## src/rtl/pattern_scan_pkg.sv

```systemverilog
`default_nettype none
// ============================================================================
//  Module   : pattern_scan_pkg
//  Purpose  : Shared state encoding and default parameter values for the
//             pattern scan controller and its bit-serial matcher.
//  Revision : 1.0  initial release
// ============================================================================
package pattern_scan_pkg;

   // Job sequencer states
   typedef enum logic [1:0] {
      ST_IDLE  = 2'd0,
      ST_LOAD  = 2'd1,
      ST_SHIFT = 2'd2,
      ST_DONE  = 2'd3
   } scan_state_t;

   localparam int DEF_W     = 8;
   localparam int DEF_PAT_W = 4;
   localparam int DEF_CNT_W = 8;

endpackage
`default_nettype wire

```

## src/rtl/pattern_scan_ctrl_if.sv

```systemverilog
`default_nettype none
// ============================================================================
//  Module   : pattern_scan_ctrl_if
//  Purpose  : Word-stream valid/ready channel from a producer (master) into
//             the pattern scan controller (slave).
//  Revision : 1.0  initial release
// ============================================================================
interface pattern_scan_ctrl_if
   import pattern_scan_pkg::*;
#(
   parameter int W = DEF_W
);
   logic         in_valid;
   logic [W-1:0] in_data;
   logic         in_ready;

   modport master (output in_valid, output in_data, input in_ready);
   modport slave  (input in_valid, input in_data, output in_ready);
endinterface
`default_nettype wire

```

## src/rtl/pattern_matcher.sv

```systemverilog
`default_nettype none
// ============================================================================
//  Module   : pattern_matcher
//  Purpose  : Bit-serial Mealy matcher. Keeps the last PAT_W-1 bits and a
//             fill counter; flags a match when the incoming bit completes the
//             pattern. Optional non-overlap mode clears history after a hit.
//  Config   : PATTERN_SCAN_OVERLAP_SEL_EN adds the overlap select input;
//             without it detection is always overlapping.
//  Revision : 1.0  initial release
// ============================================================================
module pattern_matcher
   import pattern_scan_pkg::*;
#(
   parameter int PAT_W = DEF_PAT_W
)(
   input  wire logic             clk,
   input  wire logic             reset,
   input  wire logic             serial_bit,
   input  wire logic             bit_valid,
   input  wire logic [PAT_W-1:0] pattern,
`ifdef PATTERN_SCAN_OVERLAP_SEL_EN
   input  wire logic             overlap,
`endif
   input  wire logic             clear,
   output logic                  match
);
   localparam int FILL_W = $clog2(PAT_W);

   logic [PAT_W-2:0]  hist;
   logic [FILL_W-1:0] fill;
   logic [PAT_W-1:0]  window;
   logic              full;
   logic              hit_clear;

   assign window = {hist, serial_bit};
   assign full   = (fill == FILL_W'(PAT_W - 1));
   assign match  = bit_valid & full & (window == pattern);

`ifdef PATTERN_SCAN_OVERLAP_SEL_EN
   assign hit_clear = match & ~overlap;
`else
   assign hit_clear = 1'b0;
`endif

   // History shift register and saturating fill counter
   always_ff @(posedge clk) begin
      if (reset || clear || hit_clear) begin
         hist <= '0;
         fill <= '0;
      end else if (bit_valid) begin
         hist <= window[PAT_W-2:0];
         if (!full) fill <= fill + 1'b1;
      end
   end
endmodule
`default_nettype wire

```

## src/rtl/pattern_scan_ctrl.sv

```systemverilog
`default_nettype none
// ============================================================================
//  Module   : pattern_scan_ctrl
//  Purpose  : Accepts a job of cfg_words words over a valid/ready channel,
//             serialises each word MSB-first into a pattern matcher and
//             counts matches (saturating). Pulses done at job end.
//  Config   : PATTERN_SCAN_OVERLAP_SEL_EN exposes cfg_overlap; without it
//             detection is always overlapping.
//  Revision : 1.0  initial release
// ============================================================================
module pattern_scan_ctrl
   import pattern_scan_pkg::*;
#(
   parameter int W     = DEF_W,
   parameter int PAT_W = DEF_PAT_W,
   parameter int CNT_W = DEF_CNT_W
)(
   input  wire logic             clk,
   input  wire logic             reset,
   input  wire logic [PAT_W-1:0] cfg_pattern,
   input  wire logic [CNT_W-1:0] cfg_words,
`ifdef PATTERN_SCAN_OVERLAP_SEL_EN
   input  wire logic             cfg_overlap,
`endif
   input  wire logic             start,
   output logic                  busy,
   output logic                  done,
   pattern_scan_ctrl_if.slave    in_bus,
   output logic                  match,
   output logic [CNT_W-1:0]      match_cnt
);
   localparam int IDX_W = $clog2(W);

   scan_state_t      state, state_nxt;
   logic [PAT_W-1:0] pat_q;
   logic [CNT_W-1:0] remaining;
   logic [IDX_W-1:0] bit_idx;
   logic [W-1:0]     shreg;
   logic             start_acc;
   logic             last_bit;
`ifdef PATTERN_SCAN_OVERLAP_SEL_EN
   logic             overlap_q;
`endif

   assign start_acc = (state == ST_IDLE) & start;
   assign last_bit  = (bit_idx == '0);

   // State register
   always_ff @(posedge clk) begin
      if (reset) state <= ST_IDLE;
      else       state <= state_nxt;
   end

   // Next-state and status outputs
   always_comb begin
      state_nxt       = state;
      busy            = 1'b0;
      done            = 1'b0;
      in_bus.in_ready = 1'b0;
      case (state)
         ST_IDLE:  if (start) state_nxt = (cfg_words == '0) ? ST_DONE : ST_LOAD;
         ST_LOAD: begin
            busy            = 1'b1;
            in_bus.in_ready = 1'b1;
            if (in_bus.in_valid) state_nxt = ST_SHIFT;
         end
         ST_SHIFT: begin
            busy = 1'b1;
            // remaining==1 means this was the job's final word
            if (last_bit) state_nxt = (remaining == CNT_W'(1)) ? ST_DONE : ST_LOAD;
         end
         ST_DONE: begin
            done      = 1'b1;
            state_nxt = ST_IDLE;
         end
         default:  state_nxt = ST_IDLE;
      endcase
   end

   // Job config latch, word/bit counters, shift register, match counter
   always_ff @(posedge clk) begin
      if (reset) begin
         pat_q     <= '0;
         remaining <= '0;
         bit_idx   <= '0;
         shreg     <= '0;
         match_cnt <= '0;
`ifdef PATTERN_SCAN_OVERLAP_SEL_EN
         overlap_q <= 1'b0;
`endif
      end else begin
         if (start_acc) begin
            pat_q     <= cfg_pattern;
            remaining <= cfg_words;
            match_cnt <= '0;
`ifdef PATTERN_SCAN_OVERLAP_SEL_EN
            overlap_q <= cfg_overlap;
`endif
         end
         if (state == ST_LOAD && in_bus.in_valid) begin
            shreg   <= in_bus.in_data;
            bit_idx <= IDX_W'(W - 1);
         end
         if (state == ST_SHIFT) begin
            shreg   <= shreg << 1;
            bit_idx <= bit_idx - 1'b1;
            if (last_bit) remaining <= remaining - 1'b1;
         end
         // match only occurs in SHIFT, so this never collides with the clear above
         if (match && (match_cnt != '1)) match_cnt <= match_cnt + 1'b1;
      end
   end

   pattern_matcher #(.PAT_W(PAT_W)) u_matcher (
      .clk        (clk),
      .reset      (reset),
      .serial_bit (shreg[W-1]),
      .bit_valid  (state == ST_SHIFT),
      .pattern    (pat_q),
`ifdef PATTERN_SCAN_OVERLAP_SEL_EN
      .overlap    (overlap_q),
`endif
      .clear      (start_acc),
      .match      (match)
   );
endmodule
`default_nettype wire

```

## src/flat_wrapper.sv

```systemverilog
// flat-port wrapper written by rule: the top's interface ports become plain ports
module pattern_scan_ctrl_flat import pattern_scan_pkg::*;
#(
   parameter int W     = DEF_W,
   parameter int PAT_W = DEF_PAT_W,
   parameter int CNT_W = DEF_CNT_W
)
  (clk, reset, cfg_pattern, cfg_words, start, busy, done, match, match_cnt, in_bus_in_valid, in_bus_in_data, in_bus_in_ready);
  pattern_scan_ctrl_if #(.W(W)) in_bus_i ();
  input  wire logic clk;
  input  wire logic reset;
  input  wire logic [PAT_W-1:0] cfg_pattern;
  input  wire logic [CNT_W-1:0] cfg_words;
  input  wire logic start;
  output logic busy;
  output logic done;
  output logic match;
  output logic [CNT_W-1:0] match_cnt;
  input wire logic [$bits(in_bus_i.in_valid)-1:0] in_bus_in_valid;
  input wire logic [$bits(in_bus_i.in_data)-1:0] in_bus_in_data;
  output wire logic [$bits(in_bus_i.in_ready)-1:0] in_bus_in_ready;
  assign in_bus_i.in_valid = in_bus_in_valid;
  assign in_bus_i.in_data = in_bus_in_data;
  assign in_bus_in_ready = in_bus_i.in_ready;
  pattern_scan_ctrl #(.W(W), .PAT_W(PAT_W), .CNT_W(CNT_W)) u_core (.clk(clk), .reset(reset), .cfg_pattern(cfg_pattern), .cfg_words(cfg_words), .start(start), .busy(busy), .done(done), .in_bus(in_bus_i), .match(match), .match_cnt(match_cnt));
endmodule
```

## config.mk

```make
export PLATFORM = ihp-sg13g2
export DESIGN_NAME = pattern_scan_ctrl_flat
export DESIGN_NICKNAME = d
export VERILOG_FILES = /design/src/rtl/pattern_scan_pkg.sv /design/src/rtl/pattern_scan_ctrl_if.sv /design/src/rtl/pattern_matcher.sv /design/src/rtl/pattern_scan_ctrl.sv /design/src/flat_wrapper.sv
export SDC_FILE = /design/constraint.sdc
export NUM_CORES = 1
export LEC_CHECK = 0
export BUFFER_PORTS_ARGS = -buffer_cell sg13g2_buf_2
export CAP_MARGIN = 10
export CELL_PAD_IN_SITES_DETAIL_PLACEMENT = 1
export CELL_PAD_IN_SITES_GLOBAL_PLACEMENT = 1
export CORE_MARGIN = 18
export CORE_UTILIZATION = 35
export CTS_BUF_LIST = sg13g2_buf_4 sg13g2_buf_8
export CTS_CLUSTER_SIZE = 6
export DETAILED_ROUTE_END_ITERATION = 16
export GPL_ROUTABILITY_DRIVEN = 0
export PLACE_DENSITY = 0.75
export SLEW_MARGIN = 20
export SYNTH_ARGS = -nofsm -noshare
export SYNTH_HDL_FRONTEND = slang
export SYNTH_SLANG_ARGS = --single-unit
export TNS_END_PERCENT = 10
```

## constraint.sdc

```tcl
create_clock -name clk -period 1.48 [get_ports clk]
set_input_delay 0.296 -clock clk [delete_from_list [all_inputs] [get_ports clk]]
set_output_delay 0.296 -clock clk [all_outputs]
set_load 0.05 [all_outputs]
```

==> reports/qor.csv <==
stage;metric;value;unit
clock_tree;Root Driver;buf_4;
worst_setup_path;Req. time, crit path;1.18;ns
clock_tree;CTS tree;done;
clock_tree;worst skew pair latency;0.23;ns
worst_setup_path;Worst Path Max Fanout;4;
timing;setup ws final;0.0903;ns
route;Detailed Routing Iterations Pass 1;4;
route;# DRC;0;
cells_and_area;multi-input gate area in the final layout;1690;um2
run_status;status;completed;
timing;setup tns final;0;ns
die;tap cells;0;
worst_setup_path;Startpoint Class;register;
timing;fin. max-slew vios;0;
timing;Worst Tran Pin Value;0.296;ns
yosys;Seq cells post-synth;38;
route;Avg WL per Cell;23.0;um
timing;Slew HR;88.2;%
worst_hold_path;Worst Hold Depth;2;
place;cell count after placement;312;
power;Final Power;2.19;mW
worst_setup_path;Critical R2R Launch;u_core.state[1];
timing;Worst Hold Margin;0.232;ns
cells_and_area;Reg area;1860;um2
clock_tree;TritonCTS Buffers;9;
clock_tree;clock-pin slew on the worst setup and hold paths;0.04;ns
cells_and_area;area grow syn2layout;19.5;%
yosys;Main synth FF type;dfrbpq_1;
route;wl on Metal2;4.48;mm
worst_setup_path;R2R Path End;u_core.remaining[1];
route;Metal3 WL;2.94;mm
route;Starting DRT DRC Count;91;
worst_setup_path;Reg2Reg Depth;6;
yosys;Synth Instances;233;
timing;Min Clock Period, post-route;1.39;ns
power;Peak VDD IR;4100;uV
place;Area after DPL;4310;um2
die;die height;139;um
worst_hold_path;Hold EP;u_core.match_cnt[0];
worst_hold_path;min-delay src;reset;
route;Avg Vias per Cell;5.59;
cells_and_area;Nets;349;
cells_and_area;final instance area;4480;um2
power;Leakage Power;363;nW
worst_setup_path;Worst setup EP type;output port;
timing;Achievable Freq;0.720;GHz
global_route;gr ovfl total;0;
global_route;vias in the first global route;1863;
timing;Final setup viols;0;
cells_and_area;Layout Cells excl Fill;325;
place;DP Worst Slack;0.243;ns
clock_tree;Clock Sinks;38;
cells_and_area;antenna fix cells;0;
yosys;sequential share of the synthesized area;49.7;%
run;number of max-cap violations;0;
die;die width;139;um
route;Routed WL;7.49;mm
die;I/O pin cnt;36;
die;die area;19500;um2
worst_setup_path;Worst Setup Path Type;register to output port;
power;PD cells;489;nW/um2
global_route;initial antenna violation count;0;
timing;final hold vios;0;
worst_setup_path;r2r setup slk;0.23;ns
timing;Worst Skew;0.00675;ns
worst_hold_path;Hold WC Path Type;input pin to register;
route;via count;1816;
yosys;Synth cell types;32;
yosys;Ys Warns;1;
global_route;Total GRT Usage;5.54;%
die;Core ar.;10500;um2
yosys;Post-Syn Area;3750;um2
global_route;largest net degree at the start of global routing;9;
timing;max-fanout violation count;0;
cells_and_area;share of cells above drive strength 1;16.0;%
route;max layer used;Metal4;
cells_and_area;FILL cells;771;
worst_setup_path;arrival time of data at the critical path endpoint;1.09;ns
yosys;mean post-synth cell area;16.1;um2
clock_tree;CTS H-tree depth;3;
die;Rows;27;
place;dpl hpwl;5.77;mm
clock_tree;clock tree buffer depth;2;
place;port bufs;35;
die;initial core utilization;35.6;%
route;Metal4 WL;66;um
global_route;first-pass GRT wire length;12.0;mm
cells_and_area;Finished Core Util;42.5;%
route;Post-DRT Antenna Nets;0;
timing;final worst path period share;93.9;%
## timing repair
item                       4_1_cts  5_1_grt
gates resized for setup          0        2
setup endpoints to repair        0        2
setup buffers                    0        2
hold buffers                     0        0
## sequential cells by signal, summed over array words and instances (netlist names)
name	cells
u_core.u_matcher.fill	2
u_core.state	2
u_core.shreg	8
u_core.remaining	8
u_core.pat_q	4
u_core.u_matcher.hist	3
u_core.match_cnt	8
u_core.bit_idx	3
## kinds of logic after synthesis
logic type	share of synthesized area, %
and+or+nand+nor	26.3
xor gates and xnor gates	2.32
AOI/OAI and AO/OA	14.9
muxes	1.50
buffers and inverters	5.09
DFF	49.7
other	0.194
## worst max-delay path, stage by stage (launching register included)
cell and delay, ns:
dfrbpq_1 0.20, xor2_1 0.12, nor4_2 0.18, nand3_1 0.18, inv_1 0.06, buf_4 0.13
## synth_stat cells, drive strengths merged (2+ instances only)
library cell	instances	area [um2]
a21oi	32	290
a22oi	12	130
and2	11	99.8
and4	2	29.0
buf	11	152
dfrbpq	38	1860
inv	7	38.1
mux2	3	56.2
nand2	34	247
nand2b	7	68.9
nand3	9	81.6
nand3b	4	50.8
nand4	3	32.7
nor2	11	79.8
nor2b	6	54.4
nor3	11	107
nor4	5	76.2
o21ai	15	136
or2	2	18.1
xor2	5	72.6
## metal layers
layer   GRT usage, %  up-vias
Metal1             -      991
Metal2          15.3      812
Metal3          7.80       13
Metal4             0        0
Metal5             0        -
## where the power goes
part,internal (mW),switching [mW]
clock,0.227,0.247
sequential,1.45,0.0261
combinational,0.0947,0.142
## placed cells by master, fill, tap and decap left out, types with 5 or more instances in the layout
cell type	n
dfrbpq_1	38
tiehi	38
buf_2	35
nand2_1	34
a21oi_1	32
buf_1	19
o21ai_1	15
a22oi_1	12
and2_1	11
nor2_1	11
nor3_1	10
buf_4	10
nand3_1	9
inv_1	9
nand2b_1	6
xor2_1	5
nor2b_1	5
## worst max path at each step
stage,from,slack [ns],to,cells after the start
final,u_core.shreg[7],0.09,match,5
after global routing,u_core.u_matcher.hist[2],-0.02,match,5
after CTS,u_core.u_matcher.hist[0],0.05,match,5
after detailed placement,u_core.state[1],0.24,u_core.remaining[2],6
after global placement,in_bus_in_valid,0.27,u_core.shreg[7],6
after floorplan,u_core.state[0],0.21,busy,3
## final cells by class
type | instances | share of cell area, %
clock buffer | 9 | 2.92
clock inverter | 2 | 0.243
inverter | 7 | 0.851
multi-input combinational | 176 | 37.8
sequential | 38 | 41.6
tie | 38 | 6.16
timing repair buffer | 55 | 10.5
Power figures use the tool's default switching activity.
